==> src/rtl/accum_counter_pkg.sv <==
// Shared constants for the accumulating counter: SATURATE mode encodings and default widths.
// Imported by the top and by the adder so both agree on parameter defaults.
package accum_counter_pkg;

  // Values accepted by the SATURATE parameter of accum_counter.
  localparam int ACC_WRAP = 0;
  localparam int ACC_SAT  = 1;

  localparam int DEF_WIDTH  = 8;
  localparam int DEF_STEP_W = 8;

endpackage : accum_counter_pkg

==> src/rtl/accum_counter_adder.sv <==
// WIDTH-bit ripple-carry adder built from a chain of gate-level full-adder cells.
// Purely combinational; the carry chain length sets the critical path of accum_counter.
module ripple_adder
  import accum_counter_pkg::*;
#(
  parameter int WIDTH = DEF_WIDTH
) (
  input  logic [WIDTH-1:0] a,
  input  logic [WIDTH-1:0] b,
  input  logic             cin,
  output logic [WIDTH-1:0] sum,
  output logic             cout
);

  logic [WIDTH:0] carry;

  assign carry[0] = cin;

  for (genvar i = 0; i < WIDTH; i++) begin : g_fa
    logic half;
    assign half       = a[i] ^ b[i];
    assign sum[i]     = half ^ carry[i];
    assign carry[i+1] = (a[i] & b[i]) | (carry[i] & half);
  end

  assign cout = carry[WIDTH];

endmodule : ripple_adder

==> src/rtl/accum_counter.sv <==
// Registered accumulator: each accepted step is added to a running total, and the result
// sits in a one-entry output register with a valid/ready handshake and a sticky overflow.
module accum_counter
  import accum_counter_pkg::*;
#(
  parameter int WIDTH    = DEF_WIDTH,
  parameter int STEP_W   = DEF_STEP_W,
  parameter int SATURATE = ACC_WRAP
) (
  input  logic              clk,
  input  logic              rst_n,
  input  logic              clr,
  input  logic              in_valid,
  output logic              in_ready,
  input  logic [STEP_W-1:0] in_step,
  output logic              out_valid,
  input  logic              out_ready,
  output logic [WIDTH-1:0]  out_sum,
  output logic              out_stat,
  output logic              ovf_sticky
);

  logic [WIDTH-1:0] acc;
  logic [WIDTH-1:0] step_ext;
  logic [WIDTH-1:0] add_sum;
  logic             add_cout;
  logic [WIDTH-1:0] acc_next;
  logic             accept;
  logic             drain;

  assign step_ext = WIDTH'(in_step);

  ripple_adder #(.WIDTH(WIDTH)) u_adder (
    .a    (acc),
    .b    (step_ext),
    .cin  (1'b0),
    .sum  (add_sum),
    .cout (add_cout)
  );

  // NOTE: every signal driven in always_comb gets a value on every path (default first),
  // otherwise synthesis infers a latch.
  always_comb begin
    acc_next = add_sum;
    if (SATURATE == ACC_SAT && add_cout) begin
      acc_next = '1;
    end
  end

  // The output register can take a new result when it is empty or being emptied this cycle.
  assign in_ready = !clr && (!out_valid || out_ready);
  assign accept   = in_valid && in_ready;
  assign drain    = out_valid && out_ready;

  // NOTE: sequential state uses non-blocking assignments so every register samples
  // pre-edge values, independent of statement order.
  always_ff @(posedge clk or negedge rst_n) begin
    if (!rst_n) begin
      acc        <= '0;
      out_sum    <= '0;
      out_stat   <= 1'b0;
      out_valid  <= 1'b0;
      ovf_sticky <= 1'b0;
    end else if (clr) begin
      acc        <= '0;
      out_sum    <= '0;
      out_stat   <= 1'b0;
      out_valid  <= 1'b0;
      ovf_sticky <= 1'b0;
    end else if (accept) begin
      acc        <= acc_next;
      out_sum    <= acc_next;
      out_stat   <= add_cout;
      out_valid  <= 1'b1;
      ovf_sticky <= ovf_sticky | add_cout;
    end else if (drain) begin
      out_valid  <= 1'b0;
    end
  end

endmodule : accum_counter

==> config.mk <==
export PLATFORM = ihp-sg13g2
export DESIGN_NAME = accum_counter
export DESIGN_NICKNAME = d
export VERILOG_FILES = /design/src/rtl/accum_counter_pkg.sv /design/src/rtl/accum_counter_adder.sv /design/src/rtl/accum_counter.sv
export SDC_FILE = /design/constraint.sdc
export NUM_CORES = 1
export LEC_CHECK = 0
export BUFFER_PORTS_ARGS = -buffer_cell sg13g2_buf_2
export CAP_MARGIN = 20
export CORE_MARGIN = 20
export CORE_UTILIZATION = 35
export DETAILED_ROUTE_END_ITERATION = 12
export REMOVE_ABC_BUFFERS = 1
export SYNTH_ARGS = -nofsm -noshare
export SYNTH_HDL_FRONTEND = slang
export SYNTH_SLANG_ARGS = --single-unit
==> constraint.sdc <==
create_clock -name clk -period 1.5 [get_ports clk]
set_input_delay 0.075 -clock clk [delete_from_list [all_inputs] [get_ports clk]]
set_output_delay 0.075 -clock clk [all_outputs]
set_load 0.1 [all_outputs]
==> ihp-sg13g2_excerpts/config.mk <==
# From ihp-sg13g2/config.mk (excerpt)
# A value set with ?= is a default, which the design's own settings replace.
export DONT_USE_CELLS += \
sg13g2_lgcp_1 \
sg13g2_sighold \
sg13g2_slgcp_1 \
sg13g2_dfrbp_2
export CORE_MARGIN ?= 17.5
export PLACE_DENSITY ?= 0.65
export MIN_ROUTING_LAYER    ?= Metal2
export MAX_ROUTING_LAYER    ?= Metal5
==> ihp-sg13g2_excerpts/tech.lef <==
# From ihp-sg13g2/lef/sg13g2_tech.lef (excerpt)
LAYER Metal2
  TYPE ROUTING ;
  DIRECTION VERTICAL ;
  PITCH 0.48 ;
  WIDTH 0.20 ;
END Metal2
LAYER Metal3
  TYPE ROUTING ;
  DIRECTION HORIZONTAL ;
  PITCH 0.42 ;
  WIDTH 0.20 ;
END Metal3
LAYER Metal4
  TYPE ROUTING ;
  DIRECTION VERTICAL ;
  PITCH 0.48 ;
  WIDTH 0.20 ;
END Metal4
LAYER Metal5
  TYPE ROUTING ;
  DIRECTION HORIZONTAL ;
  PITCH 0.42 ;
  WIDTH 0.20 ;
END Metal5
# From ihp-sg13g2/lef/sg13g2_stdcell.lef (excerpt)
SITE CoreSite
  CLASS CORE ;
  SIZE 0.48 BY 3.78 ;
END CoreSite
==> ihp-sg13g2_excerpts/setRC.tcl <==
# From ihp-sg13g2/setRC.tcl (excerpt)
# kohm/um and pF/um, for estimates until the routed wires are extracted.
set_layer_rc -layer Metal2 -resistance 2.53519E-03 -capacitance 1.69121E-04
set_layer_rc -layer Metal3 -resistance 1.54329E-03 -capacitance 1.82832E-04
set_layer_rc -layer Metal4 -resistance 6.31424E-04 -capacitance 1.66454E-04
set_layer_rc -layer Metal5 -resistance 6.84051E-04 -capacitance 8.57431E-05
set_wire_rc -signal -resistance 2.07259E-03 -capacitance 1.73072E-04
set_wire_rc -clock -resistance 2.48603E-03 -capacitance 1.44812E-04
==> ihp-sg13g2_excerpts/cells.lib <==
/* Parts of the Liberty data used for synthesis and timing (excerpt, values as in the source).
   Cells: for some kinds of gate, the type with the most instances after synthesis of the first run.
   Some cells of the worst setup path after layout of the first run are included. Delay tables are
   given for some arcs of that path. Of an arc's conditions, only those that set its delay on the
   path are kept. Other cells, attributes and tables are omitted. */
/* ihp-sg13g2/lib/sg13g2_stdcell_typ_1p20V_25C.lib */
library (sg13g2_stdcell_typ_1p20V_25C) {
  delay_model : table_lookup;
  capacitive_load_unit (1,pf);
  leakage_power_unit : "1pW";
  time_unit : "1ns";
  voltage_unit : "1V";
  input_threshold_pct_fall : 50;
  input_threshold_pct_rise : 50;
  nom_temperature : 25;
  nom_voltage : 1.2;
  output_threshold_pct_fall : 50;
  output_threshold_pct_rise : 50;
  slew_lower_threshold_pct_fall : 20;
  slew_lower_threshold_pct_rise : 20;
  slew_upper_threshold_pct_fall : 80;
  slew_upper_threshold_pct_rise : 80;
  operating_conditions (sg13g2_stdcell_typ_1p20V_25C) {
    process : 1;
    temperature : 25;
    voltage : 1.2;
  }
  lu_table_template (TIMING_DELAY_7x7ds1) {
    variable_1 : input_net_transition;
    variable_2 : total_output_net_capacitance;
  }
  cell (sg13g2_a22oi_1) {
    area : 10.8486;
    pin (Y) {
      direction : "output";
      function : "!((A1*A2)+(B1*B2))";
      max_capacitance : 0.3;
      timing () {
        related_pin : "B1";
        timing_sense : negative_unate;
        timing_type : combinational;
        when : "(A1 * !A2)";
        cell_fall (TIMING_DELAY_7x7ds1) {
          index_1 ("0.0186, 0.0966, 0.174, 0.3294, 0.6408, 1.263, 2.5074");
          index_2 ("0.001, 0.0234, 0.039, 0.0648, 0.108, 0.18, 0.3");
          values ( \
            "0.0392895, 0.132523, 0.196442, 0.30198, 0.478713, 0.772767, 1.26256", \
            "0.0650739, 0.169775, 0.234439, 0.340291, 0.517098, 0.811561, 1.30114", \
            "0.0807496, 0.201356, 0.269038, 0.376183, 0.553323, 0.847641, 1.33809", \
            "0.101953, 0.253105, 0.329126, 0.443632, 0.624518, 0.919581, 1.40981", \
            "0.129183, 0.333669, 0.427206, 0.559187, 0.756708, 1.06264, 1.55541", \
            "0.164868, 0.452975, 0.575339, 0.742205, 0.976654, 1.3183, 1.8381", \
            "0.213162, 0.613124, 0.787726, 1.0131, 1.31454, 1.73101, 2.32556" \
          );
        }
      }
    }
    pin (A1) {
      direction : "input";
      capacitance : 0.00310361;
    }
    pin (A2) {
      direction : "input";
      capacitance : 0.00309569;
    }
    pin (B1) {
      direction : "input";
      capacitance : 0.00303787;
    }
    pin (B2) {
      direction : "input";
      capacitance : 0.00301539;
    }
  }
  cell (sg13g2_dfrbpq_1) {
    area : 48.9888;
    cell_leakage_power : 510.516;
    pin (Q) {
      direction : "output";
      function : "IQ";
      max_capacitance : 0.3;
      timing () {
        related_pin : "CLK";
        timing_sense : non_unate;
        timing_type : rising_edge;
        cell_rise (TIMING_DELAY_7x7ds1) {
          index_1 ("0.0186, 0.0966, 0.174, 0.3294, 0.6408, 1.263, 2.5074");
          index_2 ("0.001, 0.0234, 0.039, 0.0648, 0.108, 0.18, 0.3");
          values ( \
            "0.156312, 0.221556, 0.264872, 0.336742, 0.456284, 0.655461, 0.98727", \
            "0.193883, 0.259702, 0.303134, 0.374646, 0.494267, 0.693571, 1.02603", \
            "0.219552, 0.28525, 0.328671, 0.400172, 0.519756, 0.718981, 1.05283", \
            "0.258003, 0.323679, 0.367198, 0.438686, 0.558207, 0.75734, 1.0894", \
            "0.313349, 0.378983, 0.422406, 0.494019, 0.613563, 0.812697, 1.14462", \
            "0.389671, 0.455303, 0.498808, 0.570266, 0.689911, 0.889149, 1.22102", \
            "0.492522, 0.55849, 0.601935, 0.673454, 0.793027, 0.992345, 1.32417" \
          );
        }
      }
    }
    pin (CLK) {
      direction : "input";
      capacitance : 0.00276968;
    }
    pin (D) {
      direction : "input";
      capacitance : 0.00141962;
    }
    pin (RESET_B) {
      direction : "input";
      capacitance : 0.00508666;
    }
    ff (IQ,IQN) {
      clear : "RESET_B'";
      clocked_on : "CLK";
      next_state : "D";
    }
  }
  cell (sg13g2_inv_1) {
    area : 5.4432;
    cell_leakage_power : 63.0032;
    pin (Y) {
      direction : "output";
      function : "!(A)";
      max_capacitance : 0.3;
    }
    pin (A) {
      direction : "input";
      capacitance : 0.00286745;
    }
  }
  cell (sg13g2_nand2_1) {
    area : 7.2576;
    cell_leakage_power : 81.2456;
    pin (Y) {
      direction : "output";
      function : "!(A*B)";
      max_capacitance : 0.3;
    }
    pin (A) {
      direction : "input";
      capacitance : 0.00288593;
    }
    pin (B) {
      direction : "input";
      capacitance : 0.00297812;
    }
  }
  cell (sg13g2_nand3_1) {
    area : 9.072;
    pin (Y) {
      direction : "output";
      function : "!(A*B*C)";
      max_capacitance : 0.3;
      timing () {
        related_pin : "B";
        timing_sense : negative_unate;
        timing_type : combinational;
        cell_fall (TIMING_DELAY_7x7ds1) {
          index_1 ("0.0186, 0.0966, 0.174, 0.3294, 0.6408, 1.263, 2.5074");
          index_2 ("0.001, 0.0234, 0.039, 0.0648, 0.108, 0.18, 0.3");
          values ( \
            "0.0533148, 0.188643, 0.281644, 0.435409, 0.692412, 1.12095, 1.83511", \
            "0.0793009, 0.223065, 0.316535, 0.470481, 0.727995, 1.15692, 1.87092", \
            "0.0964369, 0.254611, 0.349713, 0.504202, 0.761771, 1.19054, 1.9057", \
            "0.119542, 0.308527, 0.411013, 0.569884, 0.82877, 1.25777, 1.97299", \
            "0.151558, 0.395689, 0.514605, 0.689952, 0.960926, 1.39386, 2.10871", \
            "0.19783, 0.52577, 0.675432, 0.886294, 1.19177, 1.65365, 2.38264", \
            "0.268195, 0.709684, 0.911292, 1.18024, 1.55747, 2.09096, 2.88425" \
          );
        }
      }
    }
    pin (A) {
      direction : "input";
      capacitance : 0.00287977;
    }
    pin (B) {
      direction : "input";
      capacitance : 0.00300949;
    }
    pin (C) {
      direction : "input";
      capacitance : 0.00297917;
    }
  }
  cell (sg13g2_nor2_1) {
    area : 7.2576;
    cell_leakage_power : 82.9235;
    pin (Y) {
      direction : "output";
      function : "!(A+B)";
      max_capacitance : 0.3;
    }
    pin (A) {
      direction : "input";
      capacitance : 0.00304068;
    }
    pin (B) {
      direction : "input";
      capacitance : 0.00291906;
    }
  }
  cell (sg13g2_o21ai_1) {
    area : 9.072;
    cell_leakage_power : 126.64;
    pin (Y) {
      direction : "output";
      function : "!((A1+A2)*B1)";
      max_capacitance : 0.3;
    }
    pin (A1) {
      direction : "input";
      capacitance : 0.00337155;
    }
    pin (A2) {
      direction : "input";
      capacitance : 0.0033406;
    }
    pin (B1) {
      direction : "input";
      capacitance : 0.00320963;
    }
  }
}
### Word-level counts from Yosys, hierarchy flattened

Cells that the tools add are included.

* bits in registers: 11
* bits of input ports: 13
* output and inout port bits: 12
* logic and storage cells: 59

* mux-type cells: 9
* bitwise logic cells: 38
* reduce and logical (&&, ||, !) cells: 8

Operators by type and width (number)
* $mux 8: 2
* $and 1x1->1: 15
* $xor 1x1->1: 15
* $or 1x1->1: 8
* $mux 1: 7
* $logic_and 1x1->1: 3
* $reduce_bool 3->1: 1
* $logic_not 1->1: 2
* $reduce_bool 2->1: 1
* $logic_or 1x1->1: 1

### Depth between registers and ports, before layout

Gate-level depths: netlist of the first run.

* depth in word-level cells: 18
* mapped depth: 7
* depth with buffers taken out: 6

### By module

A second synthesis of the first run with hierarchy kept.

* cells, all modules: 120
* area, all modules: 1709.1 um2

Modules (own cells, without submodules)
* accum_counter: instances 1, cells an instance 50, area each 972.5 um2, sequential area each 538.9 um2
* ripple_adder: instances 1, cells an instance 70, area each 736.6 um2, sequential area each 0.0 um2

### Worst setup path after synthesis of the first run

OpenSTA, ideal clock, no wires.

* path kind: register -> register
* start: register acc[0]
* end: register acc[5]
* setup time: 118 ps
* data arrival time: 1418 ps
* required time: 1382 ps
* setup slack: -37 ps
* cell stages (with the launch flop): 8
* path buffers: 1
* period minus slack after synthesis: 1537 ps
* path through: dfrbpq_1 > a21oi_1 > a221oi_1 > buf_2 > o21ai_1 > a21oi_1 > mux2_1 > mux2_1

* longest elaborated chain between the ends: 12

RTL lines
* start: declaration: RTL line accum_counter.sv:23 `logic [WIDTH-1:0] acc;`
* start signal: assignment: RTL line accum_counter.sv:71 `acc <= acc_next;`
* $and 1x1->1 (2 in a row): RTL line accum_counter_adder.sv:23 `assign carry[i+1] = (a[i] & b[i]) | (carry[i] & half);`
* $or 1x1->1: RTL line accum_counter_adder.sv:23
* $and 1x1->1: RTL line accum_counter_adder.sv:23
* $or 1x1->1: RTL line accum_counter_adder.sv:23
* $and 1x1->1: RTL line accum_counter_adder.sv:23
* $or 1x1->1: RTL line accum_counter_adder.sv:23
* $and 1x1->1: RTL line accum_counter_adder.sv:23
* $or 1x1->1: RTL line accum_counter_adder.sv:23
* $xor 1x1->1: RTL line accum_counter_adder.sv:22 `assign sum[i] = half ^ carry[i];`
* $mux 8: RTL line accum_counter.sv:70 `end else if (accept) begin`
* $mux 8: RTL line accum_counter.sv:64 `end else if (clr) begin`

Every way passes these cells. The select of a mux whose other input is x is not followed.
A chain may end at the register's enable or synchronous reset.

### Worst setup path in the final report of the first run

* start: register acc[0]
* end: register acc[6]

* longest elaborated chain between the ends: 14

RTL lines (RTL line)
* $and 1x1->1 (2 in a row): accum_counter_adder.sv:23
* $or 1x1->1: accum_counter_adder.sv:23
* $and 1x1->1: accum_counter_adder.sv:23
* $or 1x1->1: accum_counter_adder.sv:23
* $and 1x1->1: accum_counter_adder.sv:23
* $or 1x1->1: accum_counter_adder.sv:23
* $and 1x1->1: accum_counter_adder.sv:23
* $or 1x1->1: accum_counter_adder.sv:23
* $and 1x1->1: accum_counter_adder.sv:23
* $or 1x1->1: accum_counter_adder.sv:23
* $xor 1x1->1: accum_counter_adder.sv:22
* $mux 8: accum_counter.sv:70
* $mux 8: accum_counter.sv:64

Every way passes these cells. The select of a mux whose other input is x is not followed.

### Use of the excerpt's cells after synthesis of the first run

Instances and area
* nor2_1: number 15, total area 108.9 um2
* dfrbpq_1: number 11, total area 538.9 um2
* o21ai_1: number 9, total area 81.6 um2
* nand2_1: number 9, total area 65.3 um2
* inv_1: number 8, total area 43.5 um2
* nand3_1: number 3, total area 27.2 um2
* a22oi_1: number 2, total area 21.7 um2
* types not in the excerpt (17): number 50, total area 600.6 um2
* total: number 107, total area 1487.7 um2

### Cell delays on the worst setup path of the routed design of the first run

With extracted wires. A load is pins plus wire; the timer also models wire resistance, so a delay can differ from the table's value at that load.

* path kind: register -> register
* launch clock arrival: 0.1651 ns

Arcs
* dfrbpq_1: arc CLK -> Q, edge in and out rise -> rise, wire delay to the input 0.0000 ns, input transition 0.0671 ns, fanout 5, load capacitance 0.0225 pF, cell delay 0.2425 ns
* nand3_1: arc B -> Y, edge in and out rise -> fall, wire delay to the input 0.0001 ns, input transition 0.0982 ns, fanout 2, load capacitance 0.0067 pF, cell delay 0.1161 ns
* a221oi_1: arc B1 -> Y, edge in and out fall -> rise, wire delay to the input 0.0000 ns, input transition 0.0831 ns, fanout 1, load capacitance 0.0039 pF, cell delay 0.1437 ns
* buf_1: arc A -> X, edge in and out rise -> rise, wire delay to the input 0.0000 ns, input transition 0.1179 ns, fanout 7, load capacitance 0.0310 pF, cell delay 0.1762 ns
* a22oi_1: arc B1 -> Y, edge in and out rise -> fall, wire delay to the input 0.0004 ns, input transition 0.1324 ns, fanout 3, load capacitance 0.0174 pF, cell delay 0.1543 ns
* xnor2_1: arc B -> Y, edge in and out fall -> fall, wire delay to the input 0.0003 ns, input transition 0.1427 ns, fanout 2, load capacitance 0.0076 pF, cell delay 0.1439 ns
* or3_1: arc C -> X, edge in and out fall -> fall, wire delay to the input 0.0001 ns, input transition 0.0704 ns, fanout 1, load capacitance 0.0036 pF, cell delay 0.1402 ns
* a21oi_1: arc A2 -> Y, edge in and out fall -> rise, wire delay to the input 0.0000 ns, input transition 0.0356 ns, fanout 1, load capacitance 0.0028 pF, cell delay 0.0718 ns

* data arrival time: 1.3548 ns
* required time: 1.5376 ns
* setup slack: 0.1828 ns

==> flow_summary.yaml, run 1 <==
timing:
  finalCritPeriodShare_pct: 87.8
  fanout_violations: 0
  finalCriticalPeriod_ns: 1.32
  worst_slew_pin_slew_ns: 0.226
  finalSetupViolCount: 0
  finClkSkew_ns: 0.00693
  rsz0062_at_grt: "false"
  finalHoldViolations: 0
  clock.fmax_mhz: 759
  maxSlewHeadroom_pct: 91.0
  tns_ns: 0
  drv_slew: 0
job:
  cap_violations: 0
layout:
  antenna_cells: 0
  instances_no_fill: 138
  final_cell_area_um2: 1760
  area_growth_pct: 18.2
  fill_cells: 261
  drive_above_1_share_pct: 20.3
  finalCoreUtilization_pct: 44.9
  nets: 152
detailed_routing:
  routed_via_density: 5.88
  final_antenna_net_count: 0
  drt_first_iter_violations: 35
  drc: 0
  via_count: 812
  wl_um: 2950
  firstDrtPassIters: 4
  wl_per_cell_um: 21.4
synth:
  ys_warn_count: 1
  synth_area_um2: 1490
  synthCells: 107
  ys_seq_area_share_pct: 36.2
  synth_cell_type_count: 24
  syn_avg_cell_area_um2: 13.9
  ys_seq_elements: 11
die:
  die_w_um: 105
  fp.dieH_um: 105
  taps: 0
  io_pins: 25
  dieArea_um2: 11100
  initial_core_util_pct: 38.0
  rows: 16
  core-area_um2: 3920
global_routing:
  grt_max_degree: 9
  grt_pass1_vias: 780
  antenna_found_initial: 0
  grt_first_pass_wirelength_um: 4750
  gr-usage-all-layers_pct: 3.85
  grt_overflow_total: 0
clock_tree:
  cts.hold.buffers_added: 0
  clock_latency_ns: 0.17
  cts_tree: "built"
  clk_pin_slew_ns: 0.07
  cts_made_buffers: 3
  htree_levels: 1
  clockRootBuffer: "buf_2"
  post_cts_resized: 0
  cts_buffer_depth: 2
  postCtsSetupBuffers: 0
  cts.sinks: 11
setup_path:
  cp-end-kind: "register"
  crit_required_ns: 1.54
  start_kind: "register"
  worst-setup-path-type: "register to register"
  path_max_fanout: 7
  cp.arrival_ns: 1.35
place:
  gp_congestion: 0.469
  dp_hpwl_um: 2480
  numPortBuffers: 24
  placed_area_um2: 1730
  dp_cells: 134
power_and_ir_drop:
  p_leak_nw: 138
  p_total_uw: 810
  p_per_area_nw_per_um2: 461
  peakVddDrop_mv: 4.22
status:
  status: "finished, final reports clean"
worst_hold_path:
  hp-class: "primary input to register"
-- cell type report --
cell class / instances / area [µm²] / share of cell area [%]
multi-input combinational: 86 / 889 / 50.6
sequential: 11 / 539 / 30.7
inverter: 8 / 43.5 / 2.48
clock inverter: 1 / 5.44 / 0.310
timing repair buffer: 29 / 254 / 14.4
clock buffer: 3 / 27.2 / 1.55
-- critical path, stage by stage, from the launching register on --
cell      delay, ns
dfrbpq_1       0.24
nand3_1        0.12
a221oi_1       0.14
buf_1          0.18
a22oi_1        0.15
xnor2_1        0.14
or3_1          0.14
a21oi_1        0.07
-- Yosys cell counts --
master | count | area, µm²
o21ai_1 | 9 | 81.6
and4_1 | 2 | 29.0
buf_2 | 1 | 9.07
nand2_1 | 9 | 65.3
nand3_1 | 3 | 27.2
xor2_1 | 5 | 72.6
nor4_2 | 1 | 21.8
mux2_1 | 3 | 54.4
buf_1 | 1 | 7.26
nor3_1 | 3 | 27.2
xnor2_1 | 5 | 72.6
nand2b_1 | 2 | 18.1
or2_1 | 3 | 27.2
a221oi_1 | 5 | 72.6
nand4_1 | 3 | 32.7
nor2b_1 | 3 | 27.2
and2_1 | 3 | 27.2
a21o_1 | 1 | 12.7
inv_1 | 8 | 43.5
dfrbpq_1 | 11 | 539
a21oi_1 | 7 | 63.5
nor2_1 | 15 | 109
a22oi_1 | 2 | 21.7
or3_1 | 2 | 25.4
-- per-stage QoR --
stage,hold WS [ns],worst slack (ns)
floorplan,0.128,-0.158
global placement,0.249,0.238
detailed placement,0.251,0.197
CTS,0.0687,0.173
global route,0.0603,0.0465
finish,0.0689,0.183
-- worst paths after layout --
check / end / depth (start not counted) / startpoint / slack (ns)
min in group asynchronous: acc[7]$_DFFE_PN0P_ / 1 / rst_n / 0.09
worst min register to register: ovf_sticky$_DFFE_PN0P_ / 2 / ovf_sticky$_DFFE_PN0P_ / 0.31
worst max register to register: acc[6]$_DFFE_PN0P_ / 7 / acc[0]$_DFFE_PN0P_ / 0.18
worst max-delay path: acc[6]$_DFFE_PN0P_ / 7 / acc[0]$_DFFE_PN0P_ / 0.18
worst min-delay path: acc[4]$_DFFE_PN0P_ / 2 / clr / 0.07
max in group asynchronous: out_stat$_DFFE_PN0P_ / 2 / rst_n / 1.11
-- kinds of logic (layout without fill, tap and decap cells) --
logic type	after synthesis	in the layout	synth area share [%]
buf+inv	10	41	4.02
compound gates	24	24	16.9
flops	11	11	36.2
xor+xnor	10	10	9.76
simple gates	49	49	29.4
mux	3	3	3.66
-- layer usage --
layer / vias up / track usage, % / wire (µm)
Metal1: 445 / - / -
Metal2: 347 / 11.3 / 1740
Metal3: 20 / 5.01 / 1120
Metal4: 0 / 0 / 90
Metal5: - / 0 / 0
-- placed cells by master, fill, tap and decap left out, drive strengths merged --
cell type  netlist  final
or3              2      2
buf              2     32
nor3             3      3
a21o             1      1
mux2             3      3
a22oi            2      2
nor2b            3      3
a221oi           5      5
nand2            9      9
and4             2      2
a21oi            7      7
nand3            3      3
dfrbpq          11     11
or2              3      3
nor2            15     15
nor4             1      1
nand4            3      3
inv              8      9
xor2             5      5
xnor2            5      5
o21ai            9      9
and2             3      3
nand2b           2      2
-- registers in the layout, indices dropped and copies added, names as in the netlist --
register / cells
ovf_sticky: 1
acc: 8
out_valid: 1
out_stat: 1
-- report_power, final --
part	switching [mW]	internal, mW
clock network	0.0598	0.0420
logic	0.179	0.0763
registers	0.0220	0.431
No activity file was read; power rests on OpenSTA's default activity.
==> run 2, diff against run 1 <==
--- a/config.mk
+++ b/config.mk
@@ -7,10 +7,11 @@
 export LEC_CHECK = 0
 export BUFFER_PORTS_ARGS = -buffer_cell sg13g2_buf_2
 export CAP_MARGIN = 20
-export CORE_MARGIN = 20
-export CORE_UTILIZATION = 35
+export CORE_AREA = 20 20 83 86
 export DETAILED_ROUTE_END_ITERATION = 12
+export DIE_AREA = 0 0 103 106
 export REMOVE_ABC_BUFFERS = 1
+export SLEW_MARGIN = 10
 export SYNTH_ARGS = -nofsm -noshare
 export SYNTH_HDL_FRONTEND = slang
 export SYNTH_SLANG_ARGS = --single-unit
==> run 2 against run 1 <==
Effect of this change: count of clock-buffer cells in the layout is the same; final cell count shrank 0.72%; combinational power is essentially flat; flip-flop and latch count is the same; non-clock buffer count shrank 1; die area shrank 1.3%; largest cell class unchanged; clock skew shrank 0.0056 ns; largest power group unchanged; sequential share of layout area grew 0.13 points; total power is essentially flat.
==> flow_summary.yaml, run 2 (same netlist as run 1, synthesis figures left out) <==
setup_path:
  path_max_fanout: 7
  cp.arrival_ns: 1.40
  cp-end-kind: "register"
  start_kind: "register"
  startpoint: "acc[0]$_DFFE_PN0P_"
  worst-setup-path-type: "register to register"
  crit_required_ns: 1.55
  rr_startpoint: "acc[0]$_DFFE_PN0P_"
  worst-r2r-setup-slack_ns: 0.16
  reg2reg_to: "acc[5]$_DFFE_PN0P_"
  worstSetupEndpoint: "acc[5]$_DFFE_PN0P_"
  r2r_cells: 7
layout:
  finalCoreUtilization_pct: 46.4
  regMostFlops: "acc"
  drive_above_1_share_pct: 20.4
  antenna_cells: 0
  layout_common_cells: "27 x buf_2, 15 x nor2_1, 11 x dfrbpq_1"
  nets: 151
  final_common_cell: "buf_2"
  fill_cells: 247
  instances_no_fill: 137
  largest_reg_flops: 8
  area_growth_pct: 17.7
detailed_routing:
  firstDrtPassIters: 4
  drt_first_iter_violations: 59
  wl_um: 3010
  drc: 0
  wl_per_cell_um: 22.0
  via_count: 835
  final_antenna_net_count: 0
  routed_via_density: 6.09
global_routing:
  grt_first_pass_wirelength_um: 4840
  grt_use_metal3_pct: 5.73
  antenna_found_initial: 0
  grt_pass1_vias: 810
  grt_overflow_total: 0
  metal4_usage_pct: 0
  grt_max_degree: 9
  use_metal2_pct: 10.7
  gr-max-usage-layer: "Metal2"
  gr-usage-all-layers_pct: 3.91
power_and_ir_drop:
  p_per_area_nw_per_um2: 462
  share_comb_of_total_power_pct: 31.5
  p_sw_uw: 261
  swShare_pct: 32.2
  power_frac_seq_pct: 55.8
  clkPwrFrac_pct: 12.6
  internal-power_uw: 549
  p_leak_nw: 130
  peakVddDrop_mv: 3.18
clock_tree:
  cts_made_buffers: 3
  clk_pin_slew_ns: 0.06
  htree_levels: 1
  cts.hold.buffers_added: 0
  cts.sinks: 11
  cts_tree: "built"
  post_cts_resized: 0
  cts_buffer_depth: 2
  clockRootBuffer: "buf_2"
  clock_latency_ns: 0.16
  postCtsSetupBuffers: 0
timing:
  finalCritPeriodShare_pct: 89.6
  finalHoldViolations: 0
  maxSlewHeadroom_pct: 91.4
  finalSetupViolCount: 0
  clock.fmax_mhz: 744
  finClkSkew_ns: 0.00132
  fin_hold_ws_ns: 0.0844
  rsz0062_at_grt: "false"
  fanout_violations: 0
  finalCriticalPeriod_ns: 1.34
  worst_slew_pin_slew_ns: 0.216
  drv_slew: 0
die:
  die_w_um: 103
  initial_core_util_pct: 39.4
  core-area_um2: 3770
  taps: 0
  rows: 16
  io_pins: 25
  fp.dieH_um: 106
  dieArea_um2: 10900
place:
  gp_congestion: 0.514
  numPortBuffers: 24
  dp_cells: 133
  dp_hpwl_um: 2470
worst_hold_path:
  hp-class: "primary input to register"
job:
  cap_violations: 0
status:
  status: "finished, final reports clean"
[run 2: final cells by class]
class,instances,area (µm²),area share (%)
Clock inverter,1,5.44,0.311
Sequential cell,11,539,30.8
Clock buffer,3,27.2,1.55
Timing Repair Buffer,28,247,14.1
Multi-Input combinational cell,86,889,50.8
Inverter,8,43.5,2.49
[run 2: worst max-delay path, cell delays in order (launching register included)]
cell      delay (ns)
dfrbpq_1        0.24
nand3_1         0.12
a221oi_1        0.15
buf_1           0.18
o21ai_1         0.12
a21oi_1         0.12
mux2_1          0.18
mux2_1          0.13
[run 2: through the flow]
step           setup TNS (ns)  area [µm²]  power [mW]  worst slack [ns]
2_1_floorplan          -0.562        1470       0.648            -0.158
3_3_place_gp                0        1720       0.713             0.218
3_5_place_dp                0        1720       0.716             0.190
4_1_cts                     0        1750       0.815             0.168
5_1_grt                     0        1750       0.844            0.0567
6_report                    0        1750       0.809             0.156
[run 2: how the worst min path moves through the flow]
stage | startpoint | to | slack [ns] | cells past startpoint
floorplan | clr | acc[4]$_DFFE_PN0P_ | 0.13 | 1
global placement | clr | out_valid$_DFFE_PN0P_ | 0.27 | 2
detailed placement | clr | out_valid$_DFFE_PN0P_ | 0.26 | 2
CTS | clr | out_valid$_DFFE_PN0P_ | 0.08 | 2
global route | clr | out_valid$_DFFE_PN0P_ | 0.08 | 2
finish | clr | out_valid$_DFFE_PN0P_ | 0.08 | 2
[run 2: power groups by stage]
stage	clock network, mW	registers, mW	logic [mW]
after floorplan	0	0.553	0.0953
after global placement	0	0.459	0.254
after detailed placement	0	0.459	0.257
after CTS	0.105	0.453	0.257
after global routing	0.114	0.456	0.275
final	0.102	0.452	0.255
[run 2: metal layers]
| layer | share of wire, % | wire length, µm |
|---|---|---|
| Metal5 | 0 | 0 |
| Metal3 | 44 | 1340 |
| Metal2 | 51 | 1530 |
| Metal4 | 4.7 | 142 |
==> run 3, diff against run 2 <==
--- a/config.mk
+++ b/config.mk
@@ -10,8 +10,8 @@
 export CORE_AREA = 20 20 83 86
 export DETAILED_ROUTE_END_ITERATION = 12
 export DIE_AREA = 0 0 103 106
+export MAX_ROUTING_LAYER = Metal4
 export REMOVE_ABC_BUFFERS = 1
-export SLEW_MARGIN = 10
 export SYNTH_ARGS = -nofsm -noshare
 export SYNTH_HDL_FRONTEND = slang
 export SYNTH_SLANG_ARGS = --single-unit
==> run 3 against run 2 <==
Effect of this change: largest cell class unchanged; final area stayed put; flip-flop and latch count unchanged; clock power about the same; largest power group unchanged; via count shrank 0.96%; die area unchanged; clock skew about the same.
==> flow_summary.yaml, run 3 (same netlist as run 1, synthesis figures left out) <==
timing:
  tns_ns: 0
  maxSlewHeadroom_pct: 91.4
  clock.fmax_mhz: 742
  finClkSkew_ns: 0.00131
  finalHoldViolations: 0
  fanout_violations: 0
  finalSetupViolCount: 0
  fin_hold_ws_ns: 0.0827
  worst_slew_pin_slew_ns: 0.216
  drv_slew: 0
  finalCritPeriodShare_pct: 89.8
  rsz0062_at_grt: "false"
  finalCriticalPeriod_ns: 1.35
layout:
  instances_no_fill: 137
  largest_reg_flops: 8
  antenna_cells: 0
  nets: 151
  area_growth_pct: 17.7
  finalCoreUtilization_pct: 46.4
  final_common_cell: "buf_2"
  drive_above_1_share_pct: 20.4
  regMostFlops: "acc"
  layout_common_cells: "27 x buf_2, 15 x nor2_1, 11 x dfrbpq_1"
  fill_cells: 247
setup_path:
  startpoint: "acc[0]$_DFFE_PN0P_"
  path_max_fanout: 7
  crit_required_ns: 1.55
  worst-setup-path-type: "register to register"
  r2r_cells: 7
  rr_startpoint: "acc[0]$_DFFE_PN0P_"
  start_kind: "register"
  cp-end-kind: "register"
  cp.arrival_ns: 1.40
clock_tree:
  clockRootBuffer: "buf_2"
  postCtsSetupBuffers: 0
  cts_buffer_depth: 2
  cts.hold.buffers_added: 0
  cts_tree: "built"
  htree_levels: 1
  post_cts_resized: 0
  clk_pin_slew_ns: 0.06
  clock_latency_ns: 0.16
  cts.sinks: 11
  cts_made_buffers: 3
worst_hold_path:
  hold_depth: 2
  min_from: "clr"
  hp-class: "primary input to register"
die:
  die_w_um: 103
  dieArea_um2: 10900
  rows: 16
  core-area_um2: 3770
  io_pins: 25
  taps: 0
  fp.dieH_um: 106
  initial_core_util_pct: 39.4
global_routing:
  grt_overflow_total: 0
  grt_pass1_vias: 810
  antenna_found_initial: 0
  grt_max_degree: 9
  gr-usage-all-layers_pct: 5.52
  grt_first_pass_wirelength_um: 4870
place:
  dp_cells: 133
  numPortBuffers: 24
  gp_congestion: 0.636
  dp_hpwl_um: 2470
detailed_routing:
  dr_wl_metal3_um: 1340
  wl_metal2_um: 1580
  wl_per_cell_um: 22.0
  via_count: 827
  wl_um: 3010
  firstDrtPassIters: 4
  dr_wl_metal4_um: 100
  drc: 0
  routed_via_density: 6.04
  final_antenna_net_count: 0
  drt_first_iter_violations: 50
power_and_ir_drop:
  p_total_uw: 809
  peakVddDrop_mv: 3.18
  p_per_area_nw_per_um2: 462
  p_leak_nw: 130
job:
  cap_violations: 0
status:
  status: "finished, final reports clean"
run 3: cell counts in the layout (fill, tap and decap cells not counted):
No cell type changed its count.
run 3: where the power goes:
group          internal (mW)  total [mW]  switching, mW
logic                 0.0759       0.255          0.179
clock network         0.0420       0.102         0.0601
registers              0.431       0.452         0.0213
total                  0.549       0.809          0.261
run 3: critical path, stage by stage (launching register included):
cell	delay [ns]
dfrbpq_1	0.24
nand3_1	0.12
a221oi_1	0.15
buf_1	0.18
o21ai_1	0.12
a21oi_1	0.11
mux2_1	0.18
mux2_1	0.13
run 3: final timing paths:
| path | endpoint | slack [ns] |
|---|---|---|
| hold reg to reg | ovf_sticky$_DFFE_PN0P_ | 0.30 |
| min in group asynchronous | acc[1]$_DFFE_PN0P_ | 0.15 |
| setup / recovery | acc[5]$_DFFE_PN0P_ | 0.15 |
| setup reg to reg | acc[5]$_DFFE_PN0P_ | 0.15 |
| max in group asynchronous | out_stat$_DFFE_PN0P_ | 1.13 |
| hold / removal | out_valid$_DFFE_PN0P_ | 0.08 |
run 3: area by class of cell:
cell class	count	area [µm²]	area share [%]
multi-input combinational	86	889	50.8
sequential	11	539	30.8
timing repair buffer	28	247	14.1
inverter	8	43.5	2.49
clock buffer	3	27.2	1.55
clock inverter	1	5.44	0.311
run 3: layer usage:
metal	track usage (%)	part of all wire, %
Metal2	10.8	52
Metal3	5.73	44
Metal4	0	3.3
Metal5	-	0
run 3: per-stage QoR:
step / area (µm²) / setup slack [ns]
after global routing: 1750 / 0.0567
after CTS: 1750 / 0.168
after floorplan: 1470 / -0.158
final: 1750 / 0.153
after detailed placement: 1720 / 0.190
after global placement: 1720 / 0.218
